**config.mk**
```make
export PLATFORM = ihp-sg13g2
export DESIGN_NAME = wb_scoreboard
export DESIGN_NICKNAME = d
export VERILOG_FILES = /design/src/rtl/scoreboard_pkg.sv /design/src/rtl/sb_expect_mem.sv /design/src/rtl/wb_scoreboard.sv
export SDC_FILE = /design/constraint.sdc
export NUM_CORES = 1
export LEC_CHECK = 0
export ABC_AREA = 1
export BUFFER_PORTS_ARGS = -buffer_cell sg13g2_buf_4
export CORE_AREA = 18 18 469 472
export DETAILED_ROUTE_END_ITERATION = 12
export DIE_AREA = 0 0 487 490
export PLACE_DENSITY_LB_ADDON = 0.05
export SLEW_MARGIN = 5
export SYNTH_ARGS = -nofsm -noshare
export SYNTH_HDL_FRONTEND = slang
export SYNTH_SLANG_ARGS = --single-unit
```
**constraint.sdc**
```tcl
create_clock -name clock -period 2.9 [get_ports clock]
set_input_delay 0.435 -clock clock [delete_from_list [all_inputs] [get_ports clock]]
set_output_delay 0.435 -clock clock [all_outputs]
set_load 0.01 [all_outputs]
```
**src/rtl/scoreboard_pkg.sv**
```systemverilog
// Shared definitions for the writeback scoreboard: FSM encodings, defaults and width helpers.
package scoreboard_pkg;

    typedef logic [1:0] sb_state_t;

    localparam sb_state_t st_idle = 2'd0;
    localparam sb_state_t st_run  = 2'd1;
    localparam sb_state_t st_done = 2'd2;

    localparam int unsigned def_data_width     = 64;
    localparam int unsigned def_reg_addr_width = 5;
    localparam int unsigned def_depth          = 16;
    localparam int unsigned def_timeout        = 64;
    localparam int unsigned def_zero_reg       = 31;

    localparam int unsigned def_ptr_width = $clog2(def_depth);
    localparam int unsigned def_cnt_width = def_ptr_width + 1;

    // Counters must hold the value DEPTH itself, hence one extra bit over the index.
    function automatic int unsigned cnt_width(input int unsigned depth);
        return $clog2(depth) + 1;
    endfunction

endpackage

```
**src/rtl/sb_expect_mem.sv**
```systemverilog
// Expected-writeback list: one synchronous write port, one combinational read port.
module sb_expect_mem #(
    parameter int unsigned WIDTH = 69,
    parameter int unsigned DEPTH = 16
) (
    input  logic                     clock,
    input  logic                     we,
    input  logic [$clog2(DEPTH)-1:0] waddr,
    input  logic [WIDTH-1:0]         wdata,
    input  logic [$clog2(DEPTH)-1:0] raddr,
    output logic [WIDTH-1:0]         rdata
);

    logic [WIDTH-1:0] mem [DEPTH];

    // No reset: the list survives a scoreboard reset.
    always_ff @(posedge clock) begin
        if (we) begin
            mem[waddr] <= wdata;
        end
    end

    assign rdata = mem[raddr];

endmodule

```
**src/rtl/wb_scoreboard.sv**
```systemverilog
// In-order register-writeback checker: compares snooped RegWrite traffic against a preloaded list.
module wb_scoreboard
    import scoreboard_pkg::*;
#(
    parameter int unsigned DATA_WIDTH     = def_data_width,
    parameter int unsigned REG_ADDR_WIDTH = def_reg_addr_width,
    parameter int unsigned DEPTH          = def_depth,
    parameter int unsigned TIMEOUT        = def_timeout,
    parameter int unsigned ZERO_REG       = def_zero_reg
) (
    input  logic                         clock,
    input  logic                         reset,
    input  logic                         exp_we,
    input  logic [$clog2(DEPTH)-1:0]     exp_addr,
    input  logic [REG_ADDR_WIDTH-1:0]    exp_reg,
    input  logic [DATA_WIDTH-1:0]        exp_data,
    input  logic [$clog2(DEPTH):0]       exp_count,
    input  logic                         start,
    input  logic                         wb_valid,
    input  logic [REG_ADDR_WIDTH-1:0]    wb_reg,
    input  logic [DATA_WIDTH-1:0]        wb_data,
    output logic                         busy,
    output logic                         done,
    output logic                         pass,
    output logic                         timeout,
    output logic [$clog2(DEPTH):0]       match_count,
    output logic [$clog2(DEPTH):0]       error_count,
    output logic [$clog2(DEPTH)-1:0]     fail_index,
    output logic [DATA_WIDTH-1:0]        fail_data
);

    localparam int unsigned PTR_W   = $clog2(DEPTH);
    localparam int unsigned CNT_W   = cnt_width(DEPTH);
    localparam int unsigned ENTRY_W = REG_ADDR_WIDTH + DATA_WIDTH;
    localparam int unsigned WD_W    = $clog2(TIMEOUT) + 1;

    localparam logic [CNT_W-1:0]          cnt_max  = CNT_W'(DEPTH);
    localparam logic [WD_W-1:0]           wd_limit = WD_W'(TIMEOUT - 1);
    localparam logic [REG_ADDR_WIDTH-1:0] zero_reg = REG_ADDR_WIDTH'(ZERO_REG);

    sb_state_t              state_q, state_d;
    logic [CNT_W-1:0]       count_q, count_d;
    logic [CNT_W-1:0]       ptr_q, ptr_d;
    logic [CNT_W-1:0]       match_q, match_d;
    logic [CNT_W-1:0]       error_q, error_d;
    logic [PTR_W-1:0]       fail_index_q, fail_index_d;
    logic [DATA_WIDTH-1:0]  fail_data_q, fail_data_d;
    logic [WD_W-1:0]        wd_q, wd_d;
    logic                   timeout_q, timeout_d;
    logic                   busy_q, done_q, pass_q;
    logic                   pass_d;

    logic                   accept;
    logic                   mem_we;
    logic [ENTRY_W-1:0]     exp_entry;
    logic [CNT_W-1:0]       ptr_inc;

    assign mem_we = exp_we && (state_q != st_run);

    sb_expect_mem #(
        .WIDTH (ENTRY_W),
        .DEPTH (DEPTH)
    ) u_expect_mem (
        .clock (clock),
        .we    (mem_we),
        .waddr (exp_addr),
        .wdata ({exp_reg, exp_data}),
        .raddr (ptr_q[PTR_W-1:0]),
        .rdata (exp_entry)
    );

    assign accept  = (state_q == st_run) && wb_valid && (wb_reg != zero_reg);
    assign ptr_inc = ptr_q + CNT_W'(1);

    always_comb begin
        state_d      = state_q;
        count_d      = count_q;
        ptr_d        = ptr_q;
        match_d      = match_q;
        error_d      = error_q;
        fail_index_d = fail_index_q;
        fail_data_d  = fail_data_q;
        wd_d         = wd_q;
        timeout_d    = timeout_q;

        case (state_q)
            st_idle, st_done: begin
                if (start) begin
                    state_d      = st_run;
                    count_d      = (exp_count > cnt_max) ? cnt_max : exp_count;
                    ptr_d        = '0;
                    match_d      = '0;
                    error_d      = '0;
                    fail_index_d = '0;
                    fail_data_d  = '0;
                    wd_d         = '0;
                    timeout_d    = 1'b0;
                end
            end
            st_run: begin
                if (ptr_q == count_q) begin
                    // Only reachable for an empty list.
                    state_d = st_done;
                end else if (accept) begin
                    if ({wb_reg, wb_data} == exp_entry) begin
                        if (match_q != cnt_max) match_d = match_q + CNT_W'(1);
                    end else begin
                        if (error_q == '0) begin
                            fail_index_d = ptr_q[PTR_W-1:0];
                            fail_data_d  = wb_data;
                        end
                        if (error_q != cnt_max) error_d = error_q + CNT_W'(1);
                    end
                    ptr_d = ptr_inc;
                    wd_d  = '0;
                    if (ptr_inc == count_q) state_d = st_done;
                end else if (wd_q == wd_limit) begin
                    timeout_d = 1'b1;
                    state_d   = st_done;
                end else begin
                    wd_d = wd_q + WD_W'(1);
                end
            end
            default: state_d = st_idle;
        endcase

        pass_d = (state_d == st_done) && (error_d == '0) && !timeout_d;
    end

    always_ff @(posedge clock) begin
        if (reset) begin
            state_q      <= st_idle;
            count_q      <= '0;
            ptr_q        <= '0;
            match_q      <= '0;
            error_q      <= '0;
            fail_index_q <= '0;
            fail_data_q  <= '0;
            wd_q         <= '0;
            timeout_q    <= 1'b0;
            busy_q       <= 1'b0;
            done_q       <= 1'b0;
            pass_q       <= 1'b0;
        end else begin
            state_q      <= state_d;
            count_q      <= count_d;
            ptr_q        <= ptr_d;
            match_q      <= match_d;
            error_q      <= error_d;
            fail_index_q <= fail_index_d;
            fail_data_q  <= fail_data_d;
            wd_q         <= wd_d;
            timeout_q    <= timeout_d;
            busy_q       <= (state_d == st_run);
            done_q       <= (state_d == st_done);
            pass_q       <= pass_d;
        end
    end

    assign busy        = busy_q;
    assign done        = done_q;
    assign pass        = pass_q;
    assign timeout     = timeout_q;
    assign match_count = match_q;
    assign error_count = error_q;
    assign fail_index  = fail_index_q;
    assign fail_data   = fail_data_q;

endmodule

```
* After elaboration in Yosys (flattened, before gate mapping)
Memory sizes are Yosys's and may differ from the RTL's. A register that Yosys moved wholly into a read port is not among the register bits. Index checks and enable logic that the tools add are counted.
Word-level totals: memories 1, memory bits (writable) 1104, register bits 101
Operators by class: equal/unequal tests 20, $lt $le $gt $ge 1, multiplexer cells 48, $add $sub $neg 4, reduce and logical (&&, ||, !) cells 16
Memories:
- u_expect_mem.mem | depth 16, bits a word 69, rd ports 1, clocked after Yosys merged registers in 1, write ports 1, RTL line sb_expect_mem.sv:14 | logic [WIDTH-1:0] mem [DEPTH];
Operators with widths (count):
- 64-bit 2-to-1 mux | 5
- 64-bit one-hot mux with 2 select lines | 1
- 69-bit equality test | 1
- 5-bit 2-to-1 mux | 13
- 5-bit one-hot mux with 2 select lines | 3
- 4-bit 2-to-1 mux | 7
- 7-bit 2-to-1 mux | 4
- 5-bit by 1-bit adder with 5-bit output, second input constant | 3
- 5-bit inequality test, second input constant | 3
- 7-bit one-hot mux with 2 select lines | 1
- 6-bit AND reduction | 2
- 5-bit equality test | 2
- 5-bit logical NOT | 2
- 2-bit 2-to-1 mux | 5
- 2-bit by 1-bit inequality test with 1-bit output, second input constant | 4
- 2-bit inequality test, second input constant | 4
- 4-bit one-hot mux with 2 select lines | 1
- 4-bit AND reduction | 2
- 7-bit by 1-bit adder with 7-bit output, second input constant | 1
- 7-bit by 6-bit equality test with 1-bit output, second input constant | 1
- 1-bit 2-to-1 mux | 6
- 5-bit greater-than comparator, second input constant | 1
- 1-bit logical AND | 5
- 2-bit by 1-bit equality test with 1-bit output, second input constant | 2
- 9 further kinds | 10

* Depth between registers and ports, before layout
Gate-level depths: netlist of the first run.
depth in word-level cells 9, gate-level depth with buffers 27, gate-level depth less buffers 23

* By module
A second synthesis of the first run with hierarchy kept.
Unflattened totals: cells, all modules 7259, area total of the unflattened synthesis 113770.0 um^2
By module, submodules not included:
- sb_expect_mem | cells an instance 6533, seq. area each 54083.6 um^2, area an instance 102999.9 um^2, times used 1
- wb_scoreboard | cells an instance 726, seq. area each 4849.9 um^2, area an instance 10770.1 um^2, times used 1

* Worst setup path before layout of the first run
No wires, ideal clock.
path kind flip-flop to flip-flop, start register with a tool-made name, end register fail_data_q[33], in the netlist fail_data[33], period minus slack after synthesis 1.959 ns, cell stages (with the launch flop) 25, setup slack 0.941 ns, buffers on the path 9, library setup time 0.126 ns, data required time 2.774 ns, arrival time 1.833 ns, path through dfrbpq_1 buf_16 inv_8 buf_16 buf_16 buf_16 buf_16 o21ai_1 nand2_1 nand2_1 nand3_1 nand2_1 xor2_1 nand2_2 nor2_2 nand2_2 nor2_2 nand3_1 buf_4 a21oi_2 buf_8 buf_8 buf_8 nand2_1 a21oi_1
RTL lines:
- to (signal assigned) | RTL line wb_scoreboard.sv:151 | fail_data_q <= fail_data_d;
- to (decl) | RTL line wb_scoreboard.sv:47 | logic [DATA_WIDTH-1:0] fail_data_q, fail_data_d;

==> flow_summary.ini, run 1 <==
[status]
outcome = finished with violations
violations = max-fanout violations, negative setup slack

[drt]
wire_per_inst_um = 28.39
vias = 52870
wl_metal4_um = 9625
routed_via_density = 5.729
dr.pass1.iters = 5
drt_iter0_drc = 3213
drc = 0
wl_metal3_um = 126300
routed_wl_um = 262000
wl_metal2_um = 126000
drtAntennaViolNets = 0

[clock_tree]
clock_latency_ns = 0.43
cts_tree = built
clockRootBuffer = buf_16
cts-buffers-inserted = 200
cts_buffer_depth = 4
htreeDepth = 5
clk_pin_slew_ns = 0.02
cts.hold.buffers_added = 0
clkSinkCount = 1207

[synth]
synthSimpleGateAreaFrac_pct = 23.42
synth.most_common_cell = nand2_1
yosys.area.top_type_share_pct = 53.25
synth.distinct_cells = 34
synth-compound-area-share_pct = 12.94
synth_comb_area_leader = simple AND/OR/NAND/NOR gates
ys.warnings.count = 1
synth.area.top_cells = dfrbpq_1, nand2_1, o21ai_1
netlist_instances = 7111
ys_ff_latch = 1207
synth_common_cells = nand2_1, o21ai_1, dfrbpq_1
synthMuxAreaShare_pct = 0
synth.largest_area_cell = dfrbpq_1
synth-xor-area-share_pct = 0.5490
ys_seq_area_share_pct = 53.25
avgSynthCellArea_um2 = 15.62
synthFlopType = dfrbpq_1
netlist_area_mm2 = 0.1111

[timing]
skew_ns = 0.01178
setup_viol = 79
relSlewSlack_pct = 73.25
final.period_utilization_pct = 106.2
drv_fanout = 2
drv_slew = 0
worst_pin_slew_ns = 0.6707
setup_ws_ns = -0.1808
rsz0062_at_grt = yes
fmax_mhz = 324.6
fin_crit_ns = 3.081
hold_viol = 0

[pwr]
powerDensity_mw_per_mm2 = 374.5
internal-power_mw = 40.54
p_seq_share_pct = 57.2
clkPwrFrac_pct = 31.3
p_comb_share_pct = 11.5
p_sw_share_pct = 19.54
irDropWorstVdd_mv = 13.88
p_switching_mw = 9.849
power.leakage_nw = 5072

[run]
maxCapViolCount = 0

[floorplanning]
taps = 0
die_h_um = 490
start_util_pct = 54.77
num_io_pins = 234
design.core.area_mm2 = 0.2027
die-area_mm2 = 0.2386
placementRows = 119
die_w_um = 487

[cells_and_area]
drive_gt1_share_pct = 9.347
fin_area_mm2 = 0.1346
num-nets-final = 9366
area_growth_pct = 21.19

[global_route]
grt_max_degree = 17
globalRouteTotalUtil_pct = 13.83
grt_pass1_vias = 52670
grt_first_pass_wirelength_um = 387600
grt_overflow_total = 0
antenna_found_initial = 1

[setup_path]
path_max_fanout = 8
crit_path_end_kind = flop
path_class = flop to flop
critPathRequiredTime_ns = 3.20
crit_arrival_ns = 3.38
startpoint_type = flop

[place]
post-dp-hpwl_um = 202500
place_area_mm2 = 0.1240
io_buffers = 233
place_ws_ns = -0.6395
gp_routability_congestion = 0.4786

[min_path]
min_path_type = input port to flop
==> layout by cell type, fill, tap and decap left out, drive strengths merged <==
cell type	netlist	layout
a21o	1	1
a21oi	284	284
a22oi	1	1
and2	3	3
and3	1	1
antennanp	0	7
buf	600	1504
dfrbpq	1207	1207
inv	449	450
nand2	1930	1930
nand2b	275	275
nand3	595	595
nand3b	132	132
nand4	6	6
nor2	243	243
nor2b	10	10
nor3	29	29
nor4	6	6
o21ai	1296	1296
tiehi	1	1207
xnor2	38	38
xor2	4	4
==> worst max-delay path, stage by stage (launching register included) <==
cell      delay (ns)
dfrbpq_1        0.18
buf_8           0.10
buf_8           0.11
buf_8           0.12
buf_1           0.13
buf_1           0.18
buf_2           0.15
a21oi_1         0.05
o21ai_1         0.06
nand3_1         0.14
nand3_1         0.07
nand2_1         0.09
xnor2_1         0.10
nand2_2         0.17
nor2_2          0.10
nand2_2         0.06
nor2_2          0.05
nand3_1         0.31
buf_4           0.18
buf_8           0.09
nand3b_1        0.15
buf_1           0.12
nand2_2         0.06
inv_4           0.05
nor3_2          0.08
nor3_1          0.05
==> metal layers <==
layer   up-vias  global-route usage, %  part of all wire (%)
Metal3     1422                  24.46                    48
Metal2    24320                  31.17                    48
Metal1    27120                      -                     -
Metal4       14                 0.1956                   3.7
Metal5        -                      0                 0.047
==> sequential cells by signal, summed over array words and instances, names as in the netlist, named ones only <==
name,flops
count_q,5
match_count,5
timeout,1
done,1
wd_q,7
pass,1
ptr_q,5
u_expect_mem.mem,1104
error_count,5
state_q,1
fail_data,64
fail_index,4
==> worst paths after layout <==
| check | start | to | slack [ns] | cells after the start |
|---|---|---|---|---|
| worst max-delay path | flop | match_count[4]$_SDFFE_PP0P_ | -0.18 | 25 |
| worst min-delay path | reset | fail_data[16]$_SDFFE_PP0P_ | 0.19 | 2 |
| worst max register to register | flop | match_count[4]$_SDFFE_PP0P_ | -0.18 | 25 |
| worst min register to register | wd_q[6]$_SDFFE_PP0P_ | wd_q[6]$_SDFFE_PP0P_ | 0.28 | 2 |
==> power groups by stage <==
stage               sequential [mW]  combinational, mW  clock, mW
global route                   29.1               6.52       16.4
finish                         28.8               5.80       15.8
global placement               28.9               5.38          0
CTS                            28.8               5.68       15.8
detailed placement             29.0               5.55          0
floorplan                      28.5               4.12          0
==> what timing repair did <==
| item | 4_1_cts | 5_1_grt |
|---|---|---|
| hold endpoints to repair | 0 | 0 |
| cloned | 0 | 0 |
| endpoints found under the setup margin | 79 | 79 |
| setup buffers | 8 | 3 |
| gates resized for setup | 121 | 61 |
| pin swaps | 36 | 28 |
==> per-stage QoR <==
| stage | hold slack (ns) | utilization (%) | instances | power (mW) | TNS [ns] |
|---|---|---|---|---|---|
| 5_1_grt | 0.07895 | 66.36 | 9223 | 52.00 | -17.19 |
| 4_1_cts | 0.07400 | 66.19 | 9219 | 50.26 | -3.418 |
| 3_5_place_dp | 0.2752 | 61.15 | 9001 | 34.51 | -45.59 |
| 2_1_floorplan | 0.2591 | - | 8317 | 32.62 | 0 |
| 6_report | 0.1859 | 66.38 | 9229 | 50.40 | -7.439 |
| 3_3_place_gp | 0.2719 | 61.15 | 9000 | 34.27 | -38.65 |
==> logic make-up (layout without fill, tap and decap cells) <==
kind of cell,Yosys count,count (layout)
compound gates,1582,1582
xor+xnor,42,42
buf+inv,1049,1954
flops,1207,1207
other cells,1,1214
simple gates,3230,3230
==> area by class of cell <==
type,instances,area [um^2]
multi-input cells,4854,41180
repair buffers,1295,13500
diodes,7,38.10
inverters,449,2477
flip-flops and latches,1207,59130
clock buffers,209,9480
tie cells,1207,8760
fillers,10220,68170
clock inverters,1,5.443
Note: power is estimated with default switching activity, not from simulation.
==> run 2, diff against run 1 <==
CTS_BUF_LIST = sg13g2_buf_2   (was default)
==> run 2 against run 1 <==
Against the previous run: the run still ends with max-fanout violations, negative setup slack unresolved; count of clock-buffer cells in the layout up 192; clock skew up 0.038 ns; via count up 2.9%; clock power down 53%; worst hold slack better by 0.0017 ns; first-iteration DRC count up 1.7%; setup slack worse by 0.013 ns; maximum frequency down 0.42%; utilization down 0.80 points; die area unchanged; critical endpoint unchanged.
==> flow_summary.ini, run 2 (synthesis results as in run 1) <==
[status]
outcome = finished with violations
violations = max-fanout violations, negative setup slack

[global_route]
grt_overflow_total = 0
grt_pass1_vias = 54480
grt_max_degree = 17
antenna_found_initial = 2
globalRouteTotalUtil_pct = 14.00
grt_first_pass_wirelength_um = 394700

[floorplanning]
die_w_um = 487
placementRows = 119
start_util_pct = 54.77
num_io_pins = 234
die_h_um = 490
die-area_mm2 = 0.2386
design.core.area_mm2 = 0.2027
taps = 0

[drt]
routed_via_density = 5.593
drtAntennaViolNets = 0
drt_iter0_drc = 3268
drc = 0
wire_per_inst_um = 27.44
routed_wl_um = 267000
vias = 54420
dr.pass1.iters = 5

[cells_and_area]
largest_register_ffs = 1104
fin_area_mm2 = 0.1329
largest-register = u_expect_mem.mem
num-nets-final = 9691
area_growth_pct = 19.72
drive_gt1_share_pct = 12.14
final_cell_mix = nand2_1, o21ai_1, tiehi, dfrbpq_1, buf_1
mostFrequentLayoutCell = nand2_1

[timing]
hold_viol = 0
drv_slew = 0
worst_pin_slew_ns = 0.6845
skew_ns = 0.04974
setup_viol = 79
final.period_utilization_pct = 106.7
fin_tns_setup_ns = -8.775
drv_fanout = 2
setup_ws_ns = -0.1937
rsz0062_at_grt = yes
relSlewSlack_pct = 72.70
fmax_mhz = 323.2
fin_crit_ns = 3.094

[pwr]
p_seq_share_pct = 68.2
clkPwrFrac_pct = 17.6
powerDensity_mw_per_mm2 = 316.0
p_comb_share_pct = 14.3
p_switching_mw = 9.117
irDropWorstVdd_mv = 15.93
p_sw_share_pct = 21.70
power.leakage_nw = 5009
internal-power_mw = 32.90

[clock_tree]
cts_buffer_depth = 4
clock_latency_ns = 0.82
htreeDepth = 6
clockRootBuffer = buf_2
cts_tree = built
cts-buffers-inserted = 369
clk_pin_slew_ns = 0.06
clkSinkCount = 1207

[setup_path]
path_max_fanout = 8
crit_path_end_kind = flop
crit_slowest_cell = nand3_1
path_class = flop to flop
crit_arrival_ns = 3.77
startpoint_type = flop
critPathRequiredTime_ns = 3.58
max_stage_delay_ns = 0.31

[place]
post-dp-hpwl_um = 202500
gp_routability_congestion = 0.4786
place_area_mm2 = 0.1240
io_buffers = 233

[run]
maxCapViolCount = 0

[min_path]
min_path_type = input port to flop
run 2: cell type report:
cell class / count / area (um^2)
fillers: 10560 / 69800
clock inverters: 153 / 854.6
inverters: 449 / 2477
multi-input cells: 4854 / 41660
tie cells: 1207 / 8760
diodes: 7 / 38.10
clock buffers: 401 / 3638
flip-flops and latches: 1207 / 59130
repair buffers: 1451 / 16390
run 2: stage by stage:
step | hold slack, ns | setup WS (ns) | instances | utilization (%) | total power, mW
floorplan | 0.2591 | 0.9406 | 8317 | - | 32.62
global placement | 0.2719 | -0.5592 | 9000 | 61.15 | 34.27
detailed placement | 0.2752 | -0.6395 | 9001 | 61.15 | 34.51
CTS | 0.01487 | -0.1262 | 9713 | 64.96 | 41.67
global route | 0.002487 | -0.3071 | 9723 | 65.56 | 43.63
finish | 0.1877 | -0.1937 | 9729 | 65.57 | 42.02
run 2: timing repair:
| item | 4_1_cts | 5_1_grt |
|---|---|---|
| pin swaps | 38 | 67 |
| hold buffers | 148 | 5 |
| gates resized for setup | 126 | 201 |
| setup buffers | 10 | 7 |
| endpoints found under the hold margin | 545 | 11 |
| gates cloned | 0 | 0 |
| setup endpoints to repair | 79 | 79 |
run 2: power by group through the flow:
stage,combinational (mW),sequential [mW],clock [mW]
2_1_floorplan,4.12,28.5,0
3_3_place_gp,5.38,28.9,0
3_5_place_dp,5.55,29.0,0
4_1_cts,5.81,28.6,7.24
5_1_grt,6.72,28.8,8.07
6_report,6.00,28.6,7.38
run 2: worst paths after layout:
path | from | cells past startpoint | to | slack, ns
setup reg to reg | flop | 25 | match_count[4]$_SDFFE_PP0P_ | -0.19
setup / recovery | flop | 25 | match_count[4]$_SDFFE_PP0P_ | -0.19
hold reg to reg | wd_q[6]$_SDFFE_PP0P_ | 2 | wd_q[6]$_SDFFE_PP0P_ | 0.29
hold / removal | wb_data[59] | 4 | fail_data[59]$_SDFFE_PP0P_ | 0.19
run 2: critical path, delay by kind of cell, from the launching register on:
family / cells / cell delay (ns)
buffers and inverters: 9 / 1.05
AND/OR/NAND/NOR: 15 / 1.59
flip-flops: 1 / 0.19
XOR/XNOR: 1 / 0.11
run 2: layer usage:
layer   GRT usage [%]  vias up  wire (um)
Metal1              -    27860          -
Metal2          31.58    25130     128500
Metal3          24.66     1403     127500
Metal4         0.3140       24      10720
Metal5              0        -        227
==> run 3, diff against run 2 <==
HOLD_SLACK_MARGIN = 0.15   (was default)
MAX_ROUTING_LAYER = Metal4   (was default)
SKIP_LAST_GASP = 1   (was default)
==> run 3 against run 2 <==
Against the previous run: largest power group unchanged; non-clock buffer count increased by 133; global-route usage grew 5.5 points; the run still ends with max-fanout violations, negative setup slack unresolved; power rose by 0.41%; register-to-register slack hardly changed; utilization is 1.1 points higher; clock power barely moved.
==> flow_summary.ini, run 3 (synthesis results as in run 1) <==
[floorplanning]
start_util_pct = 54.77
num_io_pins = 234
die_h_um = 490
taps = 0
die-area_mm2 = 0.2386
die_w_um = 487
placementRows = 119
design.core.area_mm2 = 0.2027

[pwr]
powerDensity_mw_per_mm2 = 312.0
clkPwrFrac_pct = 17.5
p_seq_share_pct = 67.9
p_sw_share_pct = 21.75
p_comb_share_pct = 14.6
total_power_mw = 42.19
p_switching_mw = 9.176
power.leakage_nw = 4924
internal-power_mw = 33.01
irDropWorstVdd_mv = 10.87

[global_route]
antenna_found_initial = 3
metal2_usage_pct = 32.00
use_metal3_pct = 24.89
grt_overflow_total = 0
grt_pass1_vias = 55430
grt_max_degree = 17
grt_first_pass_wirelength_um = 401400
grt-busiest-layer = Metal2
globalRouteTotalUtil_pct = 19.53
grt_util_metal4_pct = 0.4633

[place]
place_ws_ns = -0.6395
post-dp-hpwl_um = 202500
dp.cells = 9001
io_buffers = 233
gp_routability_congestion = 0.5899

[min_path]
holdPathStages = 4
min_path_type = input port to flop
holdPathEnd = u_expect_mem.mem[0][6]$_DFFE_PP_
hold_start = exp_data[6]

[cells_and_area]
mostFrequentLayoutCell = nand2_1
area_growth_pct = 21.76
fillers = 10360
fin_util_pct = 66.69
final_cell_mix = nand2_1, o21ai_1, tiehi, dfrbpq_1, buf_1
largest-register = u_expect_mem.mem
final_cells = 9858
drive_gt1_share_pct = 12.13
largest_register_ffs = 1104
num-nets-final = 9824

[clock_tree]
clockRootBuffer = buf_2
clock_latency_ns = 0.84
clk_pin_slew_ns = 0.06
cts_tree = built
cts_buffer_depth = 4
clkSinkCount = 1207
cts-buffers-inserted = 369
htreeDepth = 6

[timing]
setup_ws_ns = -0.1933
fmax_mhz = 323.3
relSlewSlack_pct = 72.82
hold_viol = 0
fin_crit_ns = 3.093
worst_pin_slew_ns = 0.6815
drv_fanout = 1
drv_slew = 0
skew_ns = 0.06112
setup_viol = 79
final.period_utilization_pct = 106.7
rsz0062_at_grt = yes

[drt]
dr.pass1.iters = 5
wire_per_inst_um = 27.82
drt_iter0_drc = 3348
drtAntennaViolNets = 0
routed_via_density = 5.605
drc = 0
routed_wl_um = 274200
vias = 55250

[setup_path]
max_stage_delay_ns = 0.32
critPathRequiredTime_ns = 3.58
crit_path_end_kind = flop
path_max_fanout = 8
r2r_end = match_count[4]$_SDFFE_PP0P_
startpoint_type = flop
reg2reg_slack_ns = -0.19
crit_slowest_cell = nand3_1
path_class = flop to flop
reg2reg_depth = 25
crit_arrival_ns = 3.77

[status]
violations = max-fanout violations, negative setup slack
outcome = finished with violations

[run]
maxCapViolCount = 0
## run 3: how the worst max path moves through the flow
stage | end | start
2_1_floorplan | fail_data[33]$_SDFFE_PP0P_ | flop
3_3_place_gp | fail_data[36]$_SDFFE_PP0P_ | flop
3_5_place_dp | fail_data[27]$_SDFFE_PP0P_ | flop
4_1_cts | match_count[1]$_SDFFE_PP0P_ | flop
5_1_grt | fail_data[19]$_SDFFE_PP0P_ | flop
6_report | match_count[4]$_SDFFE_PP0P_ | flop
## run 3: layer usage
layer | share of wire [%] | vias to the layer above | wire length (um)
Metal5 | 0 | - | 0
Metal4 | 4.5 | 0 | 12310
Metal3 | 47 | 1556 | 130100
Metal2 | 48 | 25590 | 131800
Metal1 | - | 28110 | -
## run 3: timing repair
item                                    4_1_cts  5_1_grt
endpoints found under the hold margin       922      119
hold buffers                                227       56
resized for setup                           126      222
gates cloned                                  0        0
setup buffers                                10       10
pin swaps                                    38       80
endpoints found under the setup margin       79       87
## run 3: through the flow
step	cell area, um^2	hold WS [ns]	TNS [ns]
final	135200	0.2855	-10.43
after global routing	135200	0.1523	-19.67
after CTS	133000	0.1500	-5.151
after detailed placement	124000	0.2752	-45.59
after global placement	124000	0.2719	-38.65
after floorplan	119800	0.2591	0
## run 3: worst max-delay path: cells and delay by family (launching register included)
kind,cells,cell delay (ns)
XOR/XNOR,1,0.10
AND/OR/NAND/NOR,11,1.24
AO/OA/AOI/OAI,3,0.20
flip-flops,1,0.24
buffers and inverters,10,1.14
## run 3: layout make-up
type	count	area, um^2	area share (%)
inverters	449	2477	1.832
clock inverters	153	854.6	0.6320
flip-flops and latches	1207	59130	43.73
tie cells	1207	8760	6.479
repair buffers	1584	18640	13.79
multi-input cells	4854	41690	30.84
diodes	3	16.33	0.01208
clock buffers	401	3638	2.690
## run 3: power groups by stage
stage / registers (mW) / clock network, mW / logic [mW]
global placement: 28.9 / 0 / 5.38
detailed placement: 29.0 / 0 / 5.55
CTS: 28.6 / 7.24 / 5.87
finish: 28.6 / 7.40 / 6.15
floorplan: 28.5 / 0 / 4.12
global route: 28.8 / 8.11 / 6.87
